===== config.mk =====
export PLATFORM = ihp-sg13g2
export DESIGN_NAME = dcache_victim_ctrl
export DESIGN_NICKNAME = d
export VERILOG_FILES = /design/src/rtl/dcache_victim_ctrl.sv
export SDC_FILE = /design/constraint.sdc
export NUM_CORES = 1
export LEC_CHECK = 0
export BUFFER_PORTS_ARGS = -buffer_cell sg13g2_buf_4
export CAP_MARGIN = 20
export CORE_MARGIN = 20
export CORE_UTILIZATION = 40
export DETAILED_ROUTE_END_ITERATION = 10
export MAX_ROUTING_LAYER = Metal4
export PLACE_DENSITY = 0.81
export SLEW_MARGIN = 10
export SYNTH_ARGS = -nofsm -noshare
export SYNTH_HDL_FRONTEND = slang
export SYNTH_SLANG_ARGS = --single-unit
export TNS_END_PERCENT = 100

===== constraint.sdc =====
create_clock -name clk -period 1.15 [get_ports clk]
set_input_delay 0 -clock clk [delete_from_list [all_inputs] [get_ports clk]]
set_output_delay 0 -clock clk [all_outputs]
set_load 0.05 [all_outputs]

===== src/rtl/dcache_victim_ctrl.sv =====
// Miss handler between the write-back dcache and the 4-entry FIFO victim cache:
// probe the victim, fall back to memory, push the evicted line, then refill.
module dcache_victim_ctrl #(
    parameter int DCACHE_LINE_WIDTH = 128,
    parameter int DCACHE_TAG_BITS   = 20,
    parameter int STAT_W            = 16
) (
    input  logic                         clk,
    input  logic                         rst,
    input  logic                         miss_req_i,
    input  logic [DCACHE_TAG_BITS-1:0]   miss_tag_i,
    input  logic                         evict_valid_i,
    input  logic [DCACHE_TAG_BITS-1:0]   evict_tag_i,
    input  logic [DCACHE_LINE_WIDTH-1:0] evict_data_i,
    output logic [DCACHE_TAG_BITS-1:0]   v_tag_o,
    output logic                         v_wr_en_o,
    output logic [DCACHE_LINE_WIDTH-1:0] data_cache2victim_o,
    input  logic                         v_hit_i,
    input  logic [DCACHE_LINE_WIDTH-1:0] data_victim2cache_i,
    output logic                         mem_req_o,
    output logic [DCACHE_TAG_BITS-1:0]   mem_tag_o,
    input  logic                         mem_ack_i,
    input  logic [DCACHE_LINE_WIDTH-1:0] mem_data_i,
    output logic                         fill_valid_o,
    output logic [DCACHE_LINE_WIDTH-1:0] fill_data_o,
    output logic                         fill_src_o,
    output logic                         miss_ack_o,
    output logic                         busy_o,
    output logic [STAT_W-1:0]            vhit_cnt_o,
    output logic [STAT_W-1:0]            vmiss_cnt_o
);

    typedef enum logic [2:0] {IDLE, PROBE, MEM, EVICT, FILL} state_t;

    localparam logic [STAT_W-1:0] CNT_MAX = {STAT_W{1'b1}};

    state_t                         state, state_nxt, after_data;
    logic [DCACHE_TAG_BITS-1:0]     miss_tag_q, evict_tag_q;
    logic                           evict_valid_q;
    logic [DCACHE_LINE_WIDTH-1:0]   evict_data_q, line_q;
    logic                           src_q;
    logic [STAT_W-1:0]              vhit_cnt, vmiss_cnt;
    logic                           mem_req_raw;

    // Once the refill line is known, the eviction write (if any) precedes the fill.
    assign after_data = evict_valid_q ? EVICT : FILL;

    // NOTE: every register here uses non-blocking assignment so all state
    // updates see the pre-edge values, regardless of statement order.
    always_ff @(posedge clk) begin
        if (rst) begin
            state         <= IDLE;
            miss_tag_q    <= '0;
            evict_valid_q <= 1'b0;
            evict_tag_q   <= '0;
            evict_data_q  <= '0;
            line_q        <= '0;
            src_q         <= 1'b0;
            vhit_cnt      <= '0;
            vmiss_cnt     <= '0;
        end else begin
            state <= state_nxt;
            case (state)
                IDLE: if (miss_req_i) begin
                    miss_tag_q    <= miss_tag_i;
                    evict_valid_q <= evict_valid_i;
                    evict_tag_q   <= evict_tag_i;
                    evict_data_q  <= evict_data_i;
                end
                PROBE: if (v_hit_i) begin
                    line_q <= data_victim2cache_i;
                    src_q  <= 1'b1;
                    if (vhit_cnt != CNT_MAX) vhit_cnt <= vhit_cnt + 1'b1;
                end else begin
                    if (vmiss_cnt != CNT_MAX) vmiss_cnt <= vmiss_cnt + 1'b1;
                end
                MEM: if (mem_ack_i) begin
                    line_q <= mem_data_i;
                    src_q  <= 1'b0;
                end
                default: ;
            endcase
        end
    end

    // NOTE: every output and next-state value gets a default before the case,
    // so no path through this block can infer a latch.
    always_comb begin
        state_nxt           = state;
        v_tag_o             = '0;
        v_wr_en_o           = 1'b0;
        data_cache2victim_o = '0;
        mem_req_raw         = 1'b0;
        mem_tag_o           = '0;
        fill_valid_o        = 1'b0;
        fill_data_o         = '0;
        fill_src_o          = 1'b0;
        miss_ack_o          = 1'b0;
        case (state)
            IDLE:  if (miss_req_i) state_nxt = PROBE;
            PROBE: begin
                v_tag_o   = miss_tag_q;
                state_nxt = v_hit_i ? after_data : MEM;
            end
            MEM: begin
                mem_req_raw = 1'b1;
                mem_tag_o   = miss_tag_q;
                if (mem_ack_i) state_nxt = after_data;
            end
            EVICT: begin
                v_wr_en_o           = 1'b1;
                v_tag_o             = evict_tag_q;
                data_cache2victim_o = evict_data_q;
                state_nxt           = FILL;
            end
            FILL: begin
                fill_valid_o = 1'b1;
                miss_ack_o   = 1'b1;
                fill_data_o  = line_q;
                fill_src_o   = src_q;
                state_nxt    = IDLE;
            end
            default: state_nxt = IDLE;
        endcase
    end

    // An outstanding memory request is withdrawn as soon as reset is asserted.
    assign mem_req_o   = mem_req_raw & ~rst;
    assign busy_o      = (state != IDLE);
    assign vhit_cnt_o  = vhit_cnt;
    assign vmiss_cnt_o = vmiss_cnt;

endmodule

===== ihp-sg13g2_excerpts/config.mk =====
# Some lines of ihp-sg13g2/config.mk
# The design's config.mk overrides what is set with ?=.
export DONT_USE_CELLS += \
sg13g2_lgcp_1 \
sg13g2_sighold \
sg13g2_slgcp_1 \
sg13g2_dfrbp_2
export IO_PLACER_V ?= Metal2
export IO_PLACER_H ?= Metal3
export MIN_ROUTING_LAYER    ?= Metal2
export MAX_ROUTING_LAYER    ?= Metal5

===== ihp-sg13g2_excerpts/tech.lef =====
# Some lines of ihp-sg13g2/lef/sg13g2_tech.lef
LAYER Metal1
  TYPE ROUTING ;
  DIRECTION HORIZONTAL ;
  PITCH 0.42 ;
  WIDTH 0.16 ;
END Metal1
LAYER Metal2
  TYPE ROUTING ;
  DIRECTION VERTICAL ;
  PITCH 0.48 ;
  WIDTH 0.20 ;
END Metal2
LAYER Metal3
  TYPE ROUTING ;
  DIRECTION HORIZONTAL ;
  PITCH 0.42 ;
  WIDTH 0.20 ;
END Metal3
LAYER Metal4
  TYPE ROUTING ;
  DIRECTION VERTICAL ;
  PITCH 0.48 ;
  WIDTH 0.20 ;
END Metal4
LAYER Metal5
  TYPE ROUTING ;
  DIRECTION HORIZONTAL ;
  PITCH 0.42 ;
  WIDTH 0.20 ;
END Metal5
# Some lines of ihp-sg13g2/lef/sg13g2_stdcell.lef
SITE CoreSite
  CLASS CORE ;
  SIZE 0.48 BY 3.78 ;
END CoreSite

===== ihp-sg13g2_excerpts/setRC.tcl =====
# Some lines of ihp-sg13g2/setRC.tcl
# Resistance in kohm and capacitance in pF, per um of wire. Final timing uses extracted values instead.
set_layer_rc -layer Metal2 -resistance 2.53519E-03 -capacitance 1.69121E-04
set_layer_rc -layer Metal3 -resistance 1.54329E-03 -capacitance 1.82832E-04
set_layer_rc -layer Metal4 -resistance 6.31424E-04 -capacitance 1.66454E-04
set_layer_rc -layer Metal5 -resistance 6.84051E-04 -capacitance 8.57431E-05
set_wire_rc -signal -resistance 2.07259E-03 -capacitance 1.73072E-04
set_wire_rc -clock -resistance 2.48603E-03 -capacitance 1.44812E-04

===== ihp-sg13g2_excerpts/cells.lib =====
/* Excerpt of the cell library that the flow read, with its values unchanged. Cells: for some kinds
   of gate, the type with the most instances after synthesis of run 1. It also covers part of the
   worst setup path after layout of run 1. Some of that path's arcs have their delay table, in full.
   Other cells, attributes and tables are omitted. */
/* ihp-sg13g2/lib/sg13g2_stdcell_typ_1p20V_25C.lib */
library (sg13g2_stdcell_typ_1p20V_25C) {
  delay_model : table_lookup;
  capacitive_load_unit (1,pf);
  leakage_power_unit : "1pW";
  time_unit : "1ns";
  voltage_unit : "1V";
  nom_temperature : 25;
  nom_voltage : 1.2;
  operating_conditions (sg13g2_stdcell_typ_1p20V_25C) {
    process : 1;
    temperature : 25;
    voltage : 1.2;
  }
  lu_table_template (TIMING_DELAY_7x7ds1) {
    variable_1 : input_net_transition;
    variable_2 : total_output_net_capacitance;
  }
  cell (sg13g2_and2_1) {
    area : 9.072;
    cell_leakage_power : 137.61;
    pin (X) {
      direction : "output";
      function : "(A*B)";
    }
    pin (A) {
      direction : "input";
      capacitance : 0.00254256;
    }
    pin (B) {
      direction : "input";
      capacitance : 0.00253612;
    }
  }
  cell (sg13g2_buf_16) {
    area : 45.36;
    pin (X) {
      direction : "output";
      function : "A";
      timing () {
        related_pin : "A";
        timing_sense : positive_unate;
        timing_type : combinational;
        cell_rise (TIMING_DELAY_7x7ds1) {
          index_1 ("0.0186, 0.0966, 0.174, 0.3294, 0.6408, 1.263, 2.5074");
          index_2 ("0.001, 0.3744, 0.624, 1.0368, 1.728, 2.88, 4.8");
          values ( \
            "0.0559696, 0.129942, 0.174003, 0.246122, 0.366899, 0.567565, 0.901839", \
            "0.09361, 0.168776, 0.212744, 0.284899, 0.405533, 0.606663, 0.940961", \
            "0.118026, 0.195208, 0.238981, 0.311206, 0.431669, 0.632459, 0.966917", \
            "0.153532, 0.234971, 0.278392, 0.350112, 0.470125, 0.670778, 1.00496", \
            "0.20233, 0.294003, 0.336776, 0.408536, 0.527923, 0.72739, 1.06152", \
            "0.267844, 0.375442, 0.419163, 0.490642, 0.60992, 0.808407, 1.14129", \
            "0.357741, 0.487835, 0.534002, 0.609052, 0.728364, 0.926306, 1.25873" \
          );
        }
      }
    }
    pin (A) {
      direction : "input";
      capacitance : 0.0170499;
    }
  }
  cell (sg13g2_dfrbpq_1) {
    area : 48.9888;
    cell_leakage_power : 510.516;
    pin (Q) {
      direction : "output";
      function : "IQ";
    }
    pin (CLK) {
      direction : "input";
      capacitance : 0.00276968;
    }
    pin (D) {
      direction : "input";
      capacitance : 0.00141962;
    }
    pin (RESET_B) {
      direction : "input";
      capacitance : 0.00508666;
    }
    ff (IQ,IQN) {
      clear : "RESET_B'";
      clocked_on : "CLK";
      next_state : "D";
    }
  }
  cell (sg13g2_dfrbpq_2) {
    area : 50.8032;
    pin (Q) {
      direction : "output";
      function : "IQ";
      timing () {
        related_pin : "CLK";
        timing_sense : non_unate;
        timing_type : rising_edge;
        cell_fall (TIMING_DELAY_7x7ds1) {
          index_1 ("0.0186, 0.0966, 0.174, 0.3294, 0.6408, 1.263, 2.5074");
          index_2 ("0.001, 0.0468, 0.078, 0.1296, 0.216, 0.36, 0.6");
          values ( \
            "0.166796, 0.229169, 0.264228, 0.321604, 0.417295, 0.576601, 0.841756", \
            "0.204373, 0.266674, 0.301771, 0.359087, 0.454836, 0.614001, 0.879566", \
            "0.229688, 0.291984, 0.327085, 0.384473, 0.480137, 0.639458, 0.904642", \
            "0.266348, 0.328652, 0.363775, 0.42114, 0.516847, 0.676008, 0.941281", \
            "0.317347, 0.379652, 0.414753, 0.472102, 0.567793, 0.727, 0.992259", \
            "0.386113, 0.448498, 0.483598, 0.540978, 0.636648, 0.795895, 1.06114", \
            "0.47277, 0.535037, 0.570129, 0.627507, 0.723248, 0.882508, 1.14765" \
          );
        }
      }
    }
    pin (CLK) {
      direction : "input";
      capacitance : 0.00277906;
    }
    pin (D) {
      direction : "input";
      capacitance : 0.00142328;
    }
    pin (RESET_B) {
      direction : "input";
      capacitance : 0.00513072;
    }
    ff (IQ,IQN) {
      clear : "RESET_B'";
      clocked_on : "CLK";
      next_state : "D";
    }
  }
  cell (sg13g2_nand2_1) {
    area : 7.2576;
    cell_leakage_power : 81.2456;
    pin (Y) {
      direction : "output";
      function : "!(A*B)";
    }
    pin (A) {
      direction : "input";
      capacitance : 0.00288593;
    }
    pin (B) {
      direction : "input";
      capacitance : 0.00297812;
    }
  }
  cell (sg13g2_nor2_1) {
    area : 7.2576;
    cell_leakage_power : 82.9235;
    pin (Y) {
      direction : "output";
      function : "!(A+B)";
    }
    pin (A) {
      direction : "input";
      capacitance : 0.00304068;
    }
    pin (B) {
      direction : "input";
      capacitance : 0.00291906;
    }
  }
}

* Yosys cells after proc, flatten, opt, wreduce, memory -nomap -nowiden
Cells that the tools add are included.
Storage, ports and cells: flip-flop bits (word level) 333, input port bits 430, output and inout bits 334, logic and storage cells 50
Cells by class: add/subtract/negate cells 2, equality and inequality tests 9, multiplexer cells 19, bitwise gates (word level) 3, reduce and logical (&&, ||, !) cells 8
Operators with widths (number):
- two-way mux 128 bit | 4
- case mux 128 bit (2 select lines) | 1
- case mux 20 bit (2 select lines) | 1
- adder 16 x 1 -> 16 bit, second input constant | 2
- != test 16 bit, second input constant | 2
- two-way mux 20 bit | 1
- two-way mux 3 bit | 4
- case mux 3 bit (4 select lines) | 1
- AND reduction 3 bit | 3
- == test 3 x 2 -> 1 bit, second input constant | 2
- two-way mux 1 bit | 6
- != test 2 bit, second input constant | 3
- AND reduction 2 bit | 2
- == test 3 x 1 -> 1 bit, second input constant | 1
- == test 3 bit, second input constant | 1
- logical NOT 3 bit | 1
- nonzero test 3 bit | 1
- inverter 1 bit | 2
- case mux 1 bit (2 select lines) | 1
- nonzero test 2 bit | 1
- AND 1 bit | 1

* Logic depth before layout (Yosys ltp)
Gate-level depths: netlist of run 1.
word-level depth 3, depth in mapped cells 11, depth with buffers taken out 5

* Least setup slack after synthesis of run 1
OpenSTA, ideal clock, no wires.
kind flip-flop to flip-flop, start register vhit_cnt[2] (netlist: vhit_cnt_o[2]), end register vhit_cnt[14] (netlist: vhit_cnt_o[14]), setup time 0.133 ns, arrival 1.215 ns, required time 1.017 ns, slack -0.199 ns, cell stages (with the launch flop) 8, buffers on the path 2, period minus slack after synthesis 1.349 ns, path through dfrbpq_1 and4_1 buf_2 nand4_1 buf_4 nor4_2 and3_1 a221oi_1
On the way: word-level cells in the longest chain between the ends 2, elaborated cells on any way between the ends 3, those cells by class add/sub: 1; eq/ne: 1; reduce/logical: 1
Ends and longest elaborated chain:
- start: declaration | line 42 | logic [STAT_W-1:0] vhit_cnt, vmiss_cnt;
- start signal: assignment | line 73 | if (vhit_cnt != CNT_MAX) vhit_cnt <= vhit_cnt + 1'b1;
- parallel branches: the longest is 2 deep, another holds adder 16 x 1 -> 16 bit
Parallel ways; which one is timed is not known. A chain may end at the register's enable or synchronous reset.

* Worst setup path in the final report of run 1
start register state[0], end register line_q[21]
On the way: word-level cells in the longest chain between the ends 3, elaborated cells on any way between the ends 7, those cells by class eq/ne: 4; mux: 1; reduce/logical: 2
Ends and longest elaborated chain:
- start: declaration | line 37 | state_t state, state_nxt, after_data;
- start signal: assignment | line 62 | state <= state_nxt;
- == test 3 x 1 -> 1 bit / == test 3 x 2 -> 1 bit (equally long branches) | line 63 | case (state)
- != test 2 bit (no line) / nonzero test 2 bit (equally long branches)
- AND reduction 3 bit (no line)
- end signal: assignment | line 71 | line_q <= data_victim2cache_i;
- end signal: assignment | line 78 | line_q <= mem_data_i;
- end: declaration | line 40 | logic [DCACHE_LINE_WIDTH-1:0] evict_data_q, line_q;
Several ways; a longest one is shown, not always the timed one.

* Use of the excerpt's cells after synthesis of run 1
Cells by type:
- nand2_1 | number 351, total area 2547.4 um^2
- dfrbpq_1 | number 333, total area 16313.3 um^2
- and2_1 | number 284, total area 2576.4 um^2
- nor2_1 | number 280, total area 2032.1 um^2
- types not in the excerpt (27) | number 776, total area 8472.5 um^2
- total | number 2024, total area 31941.8 um^2

* Slew, load and delay along the final worst setup path of run 1
With extracted wires. A load is pins plus wire; the timer also models wire resistance, so a delay can differ from the table's value at that load.
Start of the path: kind flip-flop to flip-flop, clock arrival at the launching flip-flop 0.2815 ns
Arcs:
- dfrbpq_2 | arc CLK to Q, edges rise to fall, wire delay to the input 0.0000 ns, input transition 0.0254 ns, output load 0.0087 pF, cell delay 0.1805 ns, output arrival 0.4620 ns
- buf_4 | arc A to X, edges fall to fall, wire delay to the input 0.0001 ns, input transition 0.0274 ns, output load 0.0166 pF, cell delay 0.0775 ns, output arrival 0.5395 ns
- buf_8 | arc A to X, edges fall to fall, wire delay to the input 0.0001 ns, input transition 0.0272 ns, output load 0.0143 pF, cell delay 0.0718 ns, output arrival 0.6114 ns
- nor3_2 | arc C to Y, edges fall to rise, wire delay to the input 0.0001 ns, input transition 0.0211 ns, output load 0.0093 pF, cell delay 0.0845 ns, output arrival 0.6960 ns
- buf_8 | arc A to X, edges rise to rise, wire delay to the input 0.0000 ns, input transition 0.0926 ns, output load 0.0416 pF, cell delay 0.1077 ns, output arrival 0.8038 ns
- buf_16 | arc A to X, edges rise to rise, wire delay to the input 0.0005 ns, input transition 0.0358 ns, output load 0.0670 pF, cell delay 0.0766 ns, output arrival 0.8809 ns
- a21o_1 | arc A1 to X, edges rise to rise, wire delay to the input 0.0000 ns, input transition 0.0301 ns, output load 0.0113 pF, cell delay 0.1184 ns, output arrival 0.9994 ns
- buf_8 | arc A to X, edges rise to rise, wire delay to the input 0.0002 ns, input transition 0.0586 ns, output load 0.1409 pF, cell delay 0.1275 ns, output arrival 1.1270 ns
- buf_16 | arc A to X, edges rise to rise, wire delay to the input 0.0064 ns, input transition 0.0837 ns, output load 0.1189 pF, cell delay 0.1096 ns, output arrival 1.2431 ns
- buf_16 | arc A to X, edges rise to rise, wire delay to the input 0.0030 ns, input transition 0.0444 ns, output load 0.0503 pF, cell delay 0.0780 ns, output arrival 1.3241 ns
- nor2_1 | arc B to Y, edges rise to fall, wire delay to the input 0.0012 ns, input transition 0.0269 ns, output load 0.0062 pF, cell delay 0.0370 ns, output arrival 1.3622 ns
- nor3_1 | arc C to Y, edges fall to rise, wire delay to the input 0.0001 ns, input transition 0.0456 ns, output load 0.0186 pF, cell delay 0.2226 ns, output arrival 1.5849 ns
End of the path: arrival 1.5854 ns, required time 1.2454 ns, slack -0.3400 ns

==> metrics.txt, run 1 <==
CTS Buf Count 51; Mean Syn Cell Area 15.8 sq um; outcome complete, but fails checks; critical path startpoint category register; Port Buffer Count 763; Leakage 1890 nW; initial antenna violation count 1; number of core rows 74; final wirelength 184000 microns; max_cap viols 0; Yosys top cell by area dfrbpq_1; top post-synthesis cells by area dfrbpq_1 51%, and2_1 8.1%, nand2_1 8.0%, mux2_1 7.4%, nor2_1 6.4%; Synth-to-Final Area Change 110%; Crit Path Max Fanout 7; failing checks negative setup slack; sequential area share after synthesis 0.511; clock buffer depth 3; clock sinks 333; first-pass GRT wire length 221000 microns; reg2reg setup slack -0.34 ns; htree depth 3; max_slew headroom 0.866; Die Y 323 microns; CP Data Arrival Time 1.59 ns; RSZ-0062 raised after global routing yes; Worst Setup End Kind register; Inst Count DP 3262; final hold viol count 0; tapcell count 0; RD Place Congestion 0.846; fin crit share 1.30; Non-Filler Instances 3714; GR Util All Layers 0.266; die area 0.104 sq mm; min cycle time layout 1.49 ns; final worst-path setup slack -0.340 ns; Yosys warnings 1; core footprint 0.0789 sq mm; Reg2Reg Launch Point state[0]; worst skew pair latency 0.29 ns; Routed Antenna Nets 0; Hold Crit Start mem_data_i[58]; Reg-to-Reg End line_q[21]; Critical Path Start state[0]; die width 323 microns; PD cells 619 mW/mm^2; Synth top cells by count 351 x nand2_1, 333 x dfrbpq_1, 284 x and2_1, 280 x nor2_1, 190 x a21oi_1; Yosys cell types 31; Primary FF master, synth dfrbpq_1; share of the synthesized area in the top cell type 0.511; CTS tree done; max-fanout violation count 0; measured slew at the worst slew-check pin 0.337 ns; cell count after synthesis 2024; DR vias/cell 6.94; Fin Setup TNS -69.68 ns; Initial Util 0.405; dominant cell by count in the synthesized netlist nand2_1; Critical Path RT 1.25 ns; vias in the first global route 23.3k; pre-CTS setup slack -0.630 ns; Slew Limit Fails 0; Max Freq 0.671 GHz; # setup viols final 622; vias 25.8k; largest net degree at the start of global routing 9; DR iter-0 viols 3653; clock skew 0.00872 ns; crit path kind register to register; iteration count of the initial detailed-routing pass 5; drt drc 0; routed length per instance 49.4 microns; Util after Layout 0.849; Final HPWL DP 87600 microns; HP Class input pin to register; # IOs 764; Max VDD drop 23000 uV; gr ovfl total 0; root buf cell buf_16; #FFs+latches synth 333; CTS clk-pin slew, worst paths 0.03 ns; Final nets 4138; share of cells above drive strength 1 0.499; synthesized cell area 0.0319 sq mm; Tot Pwr 41.5 mW; cells on worst reg2reg path 11; Worst Setup EP line_q[21]
sequential cells by signal, indices dropped and copies added (netlist names):
name	count
src_q	1
vhit_cnt_o	16
evict_valid_q	1
miss_tag_q	20
line_q	128
vmiss_cnt_o	16
state	3
evict_tag_q	20
evict_data_q	128
power breakdown:
group	switching, mW	internal [mW]	total, mW
sequential	0.851	17.5	18.3
clock	4.25	7.28	11.5
combinational	5.34	6.24	11.6
total	10.4	31.0	41.5
metrics by stage:
| stage | hold slack, ns | area [sq um] |
|---|---|---|
| 6_report | 0.0505 | 67000 |
| 5_1_grt | 0.00469 | 67000 |
| 4_1_cts | 0.000282 | 64400 |
| 3_5_place_dp | 0.173 | 47500 |
| 3_3_place_gp | 0.170 | 47500 |
| 2_1_floorplan | 0.106 | 34500 |
layout by cell type, fill, tap and decap left out, drive strengths merged, types with 2 or more instances in the layout:
cell / instances
inv: 32
and4: 3
tiehi: 333
a22oi: 20
a221oi: 2
nor3: 150
buf: 1219
a21oi: 191
nand4: 7
nand2b: 2
nor4: 11
a21o: 2
and2: 284
mux2: 130
nand2: 351
nand3: 11
nor2: 280
and3: 6
xnor2: 12
dlygate4sd3: 324
nor2b: 7
dfrbpq: 333
metal layers:
metal	routed length [microns]	vias up	global-route usage	part of all wire
Metal1	-	9894	-	-
Metal2	82400	12975	0.488	0.45
Metal3	74600	2901	0.278	0.41
Metal4	26500	0	0.0287	0.14
Metal5	0	-	-	0
repair_timing:
item,4_1_cts,5_1_grt
resized for setup,1023,426
pin swaps,313,95
hold endpoints to repair,251,0
gates cloned,0,0
setup endpoints to repair,587,633
hold buffers,324,0
setup buffers,49,25
layout make-up:
type,instances,area (sq um)
clock buffer,58,2610
fill,1720,11900
timing repair buffer,1485,28800
tie,333,2420
sequential,333,16400
antenna,1,5.44
inverter,32,198
multi-input combinational,1472,16700
cell families after synthesis:
logic type	count (synthesis)	synth area share
and+or+nand+nor	1114	0.285
DFF	333	0.511
buffers and inverters	218	0.0612
AOI/OAI and AO/OA	216	0.0632
muxes	130	0.0738
xor gates and xnor gates	12	0.00545
other	1	0.000227
critical path: stages (launching register included):
cell,delay (ns)
dfrbpq_2,0.18
buf_4,0.08
buf_8,0.07
nor3_2,0.08
buf_8,0.11
buf_16,0.08
a21o_1,0.12
buf_8,0.13
buf_16,0.11
buf_16,0.08
nor2_1,0.04
nor3_1,0.22
worst min-delay path by stage:
stage	end	slack, ns	depth (start not counted)
2_1_floorplan	evict_data_q[0]	0.11	2
3_3_place_gp	evict_data_q[76]	0.17	3
3_5_place_dp	evict_data_q[73]	0.17	3
4_1_cts	line_q[55]	0.0003	4
5_1_grt	line_q[5]	0.005	4
6_report	line_q[58]	0.05	4
No activity file was read; power rests on OpenSTA's default activity.
==> run 2: changes to the inputs <==
CTS_BUF_LIST = sg13g2_buf_8   (was not set)
==> run 2 against run 1 <==
Net effect: the flow still finishes with violations (negative setup slack); first-iteration DRC count down 17%; register-to-register slack improved by 0.08 ns; combinational power shrank 19%; non-clock buffer count rose by 52.
==> metrics.txt, run 2 (synthesis gave the netlist of run 1 again) <==
outcome complete, but fails checks; final hold viol count 0 (unchanged); # diodes 0 (-1); CP max stage delay 0.20 ns (-0.02 ns); clock sinks 333 (unchanged); # IOs 764 (unchanged); CP delay by family, top buffers and inverters; critical path startpoint category register; first-pass GRT wire length 202000 microns (-8.7%); final worst-path setup slack -0.273 ns (+0.0669 ns); vias 24.9k (-3.4%); vias in the first global route 22.7k (-3.0%); share of cells above drive strength 1 0.376 (-0.123); Crit Path Max Fanout 8 (+1); GR Util All Layers 0.242 (-0.0237); max_slew headroom 0.864 (-0.00164); Initial Util 0.405 (unchanged); Largest regs evict_data_q x128, line_q x128; CTS tree done; final hold slack 0.0616 ns (+0.0111 ns); Fin Setup TNS -79.88 ns (-10.21 ns); Slew Limit Fails 0 (unchanged); slowest CP cell dfrbpq_2; Critical Path RT 1.15 ns (-0.10 ns); DR vias/cell 6.61 (-4.7%); Max VDD drop 11500 uV (-50%); RD Place Congestion 0.846 (unchanged); number of core rows 74 (unchanged); die width 323 microns (unchanged); pre-CTS setup slack -0.630 ns (unchanged); most common cell after layout, fill and taps aside buf_4; tapcell count 0 (unchanged); Port Buffer Count 763 (unchanged); clock skew 0.0123 ns (+0.00355 ns); htree depth 3 (unchanged); # setup viols final 601 (-3.4%); Final HPWL DP 87600 microns (unchanged); Die Y 323 microns (unchanged); CTS clk-pin slew, worst paths 0.04 ns (about the same); RSZ-0062 raised after global routing yes; Worst Setup End Kind primary output; routed length per instance 44.8 microns (-9.5%); Worst Path Buf+Inv 6 (-1); Final nets 4190 (+1.3%); worst skew pair latency 0.33 ns (+0.04 ns); most frequent cells in the layout 568 x buf_4, 401 x dlygate4sd3_1, 374 x buf_8; largest net degree at the start of global routing 9 (unchanged); CTS Buf Count 51 (unchanged); Routed Antenna Nets 0 (unchanged); most used cell, CP buf_2; measured slew at the worst slew-check pin 0.341 ns (+0.00412 ns); iteration count of the initial detailed-routing pass 5 (unchanged); FILL cells 2309 (+34%); drt drc 0 (unchanged); max_cap viols 0 (unchanged); max-fanout violation count 0 (unchanged); min cycle time layout 1.42 ns (-0.0669 ns); DR iter-0 viols 3039 (-17%); initial antenna violation count 0 (-1); Leakage 2000 nW (+5.9%); worst path cell trace nor2b_2 -> buf_2 -> nand2_2 -> inv_4 -> buf_16 -> buf_4 -> buf_2 -> and2_1 -> buf_8; Max Freq 0.703 GHz (+4.7%); crit path kind register to primary output; HP Class input pin to register; die area 0.104 sq mm (unchanged); final wirelength 169000 microns (-8.2%); PD cells 563 mW/mm^2 (-9.1%); CP Data Arrival Time 1.42 ns (-0.17 ns); gr ovfl total 0 (unchanged); failing checks negative setup slack; clock buffer depth 3 (unchanged); core footprint 0.0789 sq mm (unchanged); root buf cell buf_8; fin crit share 1.24 (-0.0582); Synth-to-Final Area Change 93.4%
==> run 2: worst reg2reg max path: stages, from the launching register on <==
cell      delay, ns
dfrbpq_2       0.19
buf_4          0.08
nor3_2         0.11
buf_8          0.11
buf_8          0.07
buf_16         0.07
a21o_1         0.12
buf_8          0.12
buf_16         0.11
buf_8          0.08
nor2_1         0.04
nor3_2         0.15
==> run 2: power breakdown <==
group / switching (mW) / internal (mW)
Combinational: 4.54 / 4.83
Clock: 3.53 / 3.67
Sequential: 0.742 / 17.5
Total: 8.81 / 25.9
==> run 2: path summary, 6_finish.rpt <==
path                                 from                 endpoint  slack, ns  cells after the start
setup / recovery                 state[0]  data_cache2victim_o[13]      -0.27                      9
hold / removal    data_victim2cache_i[62]               line_q[62]       0.06                      4
setup reg to reg                 state[0]              line_q[117]      -0.26                     11
hold reg to reg         evict_data_q[100]        evict_data_q[100]       0.30                      2
==> run 2: final cells by class <==
type                    count  area [sq um]  share of cell area
inverters                  32           192             0.00311
clock inverters             3          16.3            0.000264
flip-flops and latches    333         16400               0.265
clock buffers              57          1340              0.0218
tie cells                 333          2420              0.0391
multi-input cells        1472         15200               0.246
repair buffers           1537         26300               0.425
==> run 2: layer usage <==
layer	up-vias	wire length [microns]	track usage
Metal5	-	0	-
Metal4	0	22900	0.0289
Metal3	2671	70500	0.260
Metal2	12245	75100	0.434
Metal1	9986	-	-
==> run 2: through the flow <==
stage | instance area, sq um | instances | utilization | total power [mW]
after CTS | 58300 | 3740 | 0.738 | 31.8
after global placement | 47500 | 3257 | 0.602 | 23.5
after detailed placement | 47500 | 3262 | 0.602 | 23.7
after global routing | 61800 | 3767 | 0.783 | 35.4
after floorplan | 34500 | 2356 | - | 21.0
final | 61800 | 3767 | 0.783 | 34.8
==> run 2: what timing repair did <==
action                                  4_1_cts  5_1_grt
endpoints found under the setup margin      593      631
endpoints found under the hold margin       289        1
setup buffers                                21       29
resized for setup                           312      467
pin swaps                                    73      140
gates cloned                                  0        0
hold buffers                                399        2
==> run 3: changes to the inputs <==
CELL_PAD_IN_SITES_DETAIL_PLACEMENT = 0   (was not set)
CELL_PAD_IN_SITES_GLOBAL_PLACEMENT = 1   (was not set)
CORE_MARGIN = not set   (was 20)
CORE_UTILIZATION = 35   (was 40)
PLACE_DENSITY = 0.9   (was 0.81)
==> run 3 against run 2 <==
Net effect: the flow still finishes with violations (negative setup slack); critical path type is now register to register; largest power group unchanged; hold slack lost 0.0065 ns; clock-buffer cell count is the same; register-to-register slack is essentially flat; sequential cell count is the same; worst setup slack gained 0.0046 ns; design area is essentially flat; final cell count is essentially flat; via count shrank 8.8%; sequential share of layout area is essentially flat.
==> metrics.txt, run 3 (synthesis gave the netlist of run 1 again) <==
final wirelength 148000 microns (-12%); Metal4 global-route usage 0.0229 (-0.00598); HP Class input pin to register; failing checks negative setup slack; final hold slack 0.0551 ns (-0.00646 ns); Tot Pwr 33.5 mW (-3.7%); RD Place Congestion 0.805 (-4.9%); worst path cell trace buf_4 -> nor3_2 -> buf_8 -> buf_8 -> buf_16 -> buf_16 -> buf_8 -> mux2_1 -> nor2_2 -> nor3_1; register area 0.0164 sq mm (unchanged); Final nets 4191 (+0.024%); # setup viols final 602 (+0.17%); Die Y 337 microns (+4.5%); CTS tree done; tapcell count 0 (unchanged); Synth-to-Final Area Change 93.3% (about the same); final instance area 0.0617 sq mm (about the same); largest net degree at the start of global routing 9 (unchanged); htree depth 3 (unchanged); measured slew at the worst slew-check pin 0.262 ns (-0.0792 ns); max-fanout violation count 0 (unchanged); fin crit share 1.23 (-0.00401); vias in the first global route 21.8k (-3.9%); share of cells above drive strength 1 0.361 (-0.0152); slowest CP cell dfrbpq_2; gr ovfl total 0 (unchanged); final hold viol count 0 (unchanged); most frequent cells in the layout 506 x buf_4, 449 x buf_8, 427 x dlygate4sd3_1; Util after Layout 0.686 (-0.0966); die width 337 microns (+4.5%); # diodes 0 (unchanged); DR vias/cell 6.03 (-8.8%); critical path startpoint category register; most used cell, CP buf_8; clock buffer depth 3 (unchanged); max_slew headroom 0.896 (+0.0316); number of core rows 79 (+6.8%); Routed Antenna Nets 0 (unchanged); PD cells 542 mW/mm^2 (-3.6%); GR Util All Layers 0.207 (-0.0351); Post-DP Area 0.0477 sq mm (+0.45%); CTS clk-pin slew, worst paths 0.03 ns (about the same); Crit Path Max Fanout 7 (-1); min cycle time layout 1.42 ns (-0.00461 ns); Initial Util 0.355 (-0.0497); Max Freq 0.705 GHz (+0.32%); root buf cell buf_8; RSZ-0062 raised after global routing yes; vias 22.7k (-8.8%); CP Data Arrival Time 1.57 ns (+0.15 ns); Metal2 track demand over resource 0.365 (-0.0690); CP max stage delay 0.19 ns (about the same); grt Metal3 use 0.229 (-0.0311); Worst Setup End Kind register; area taken by multi-input logic gates 0.0146 sq mm (-3.9%); max_cap viols 0 (unchanged); Max VDD drop 9600 uV (-16%); clock sinks 333 (unchanged); Slew Limit Fails 0 (unchanged); FILL cells 3512 (+52%); first-pass GRT wire length 191000 microns (-5.7%); most common cell after layout, fill and taps aside buf_4; Fin Setup TNS -58.72 ns (+21.16 ns); DR iter-0 viols 2316 (-24%); Critical Path RT 1.30 ns (+0.15 ns); iteration count of the initial detailed-routing pass 5 (unchanged); final worst-path setup slack -0.268 ns (+0.00461 ns); Leakage 2640 nW (+32%); CP delay by family, top buffers and inverters; Worst Path Buf+Inv 6 (unchanged); crit path kind register to register; Port Buffer Count 763 (unchanged); clock skew 0.0115 ns (-0.000758 ns); worst skew pair latency 0.32 ns (about the same); initial antenna violation count 0 (unchanged); outcome complete, but fails checks; Most Crowded Layer GR Metal2; # IOs 764 (unchanged); routed length per instance 39.2 microns (-12%); Largest regs evict_data_q x128, line_q x128; die area 0.114 sq mm (+9.2%); CTS Buf Count 51 (unchanged); Final HPWL DP 88000 microns (+0.46%); core footprint 0.0900 sq mm (+14%); drt drc 0 (unchanged)
==> run 3: cell count changes in the layout (fill, tap and decap cells not counted), sizes merged <==
| cell | before | now |
|---|---|---|
| dlygate4sd3 | 401 | 427 |
| buf | 1193 | 1168 |
==> run 3: routing by layer <==
metal	routed length, microns	vias to the layer above
Metal4	15200	0
Metal2	69900	11047
Metal5	0	-
Metal3	62700	1671
Metal1	-	9999
==> run 3: power by group <==
group | switching (mW) | internal, mW
Combinational | 4.01 | 4.56
Sequential | 0.590 | 17.5
Clock | 3.21 | 3.66
==> run 3: worst register-to-register path, stage by stage (launching register included) <==
cell	delay [ns]
dfrbpq_2	0.19
buf_4	0.08
nor3_2	0.15
buf_8	0.13
buf_8	0.08
buf_16	0.09
buf_16	0.09
buf_8	0.08
mux2_1	0.16
nor2_2	0.06
nor3_1	0.15
==> run 3: through the flow <==
step	cells	setup slack (ns)
finish	3768	-0.268
global route	3768	-0.347
CTS	3749	-0.208
detailed placement	3254	-0.283
global placement	3246	-0.0601
floorplan	2356	-0.0984
==> run 3: final timing paths <==
kind	from	endpoint	slack [ns]	cells past startpoint
max reg2reg	state[0]	line_q[68]	-0.27	10
max	state[0]	line_q[68]	-0.27	10
min	data_victim2cache_i[74]	line_q[74]	0.06	4
min reg2reg	evict_data_q[101]	evict_data_q[101]	0.30	2
==> run 3: final cells by class <==
cell class,count,share of cell area
Clock buffer,57,0.0218
Clock inverter,3,0.000264
Inverter,32,0.00311
Multi-Input combinational cell,1472,0.236
Sequential cell,333,0.265
Tie cell,333,0.0391
Timing Repair Buffer,1538,0.435
==> run 3: repair_timing <==
action | 4_1_cts | 5_1_grt
endpoints found under the hold margin | 299 | 8
setup buffers | 20 | 8
setup endpoints to repair | 587 | 634
pin swaps | 83 | 29
gates resized for setup | 482 | 268
hold buffers | 415 | 12
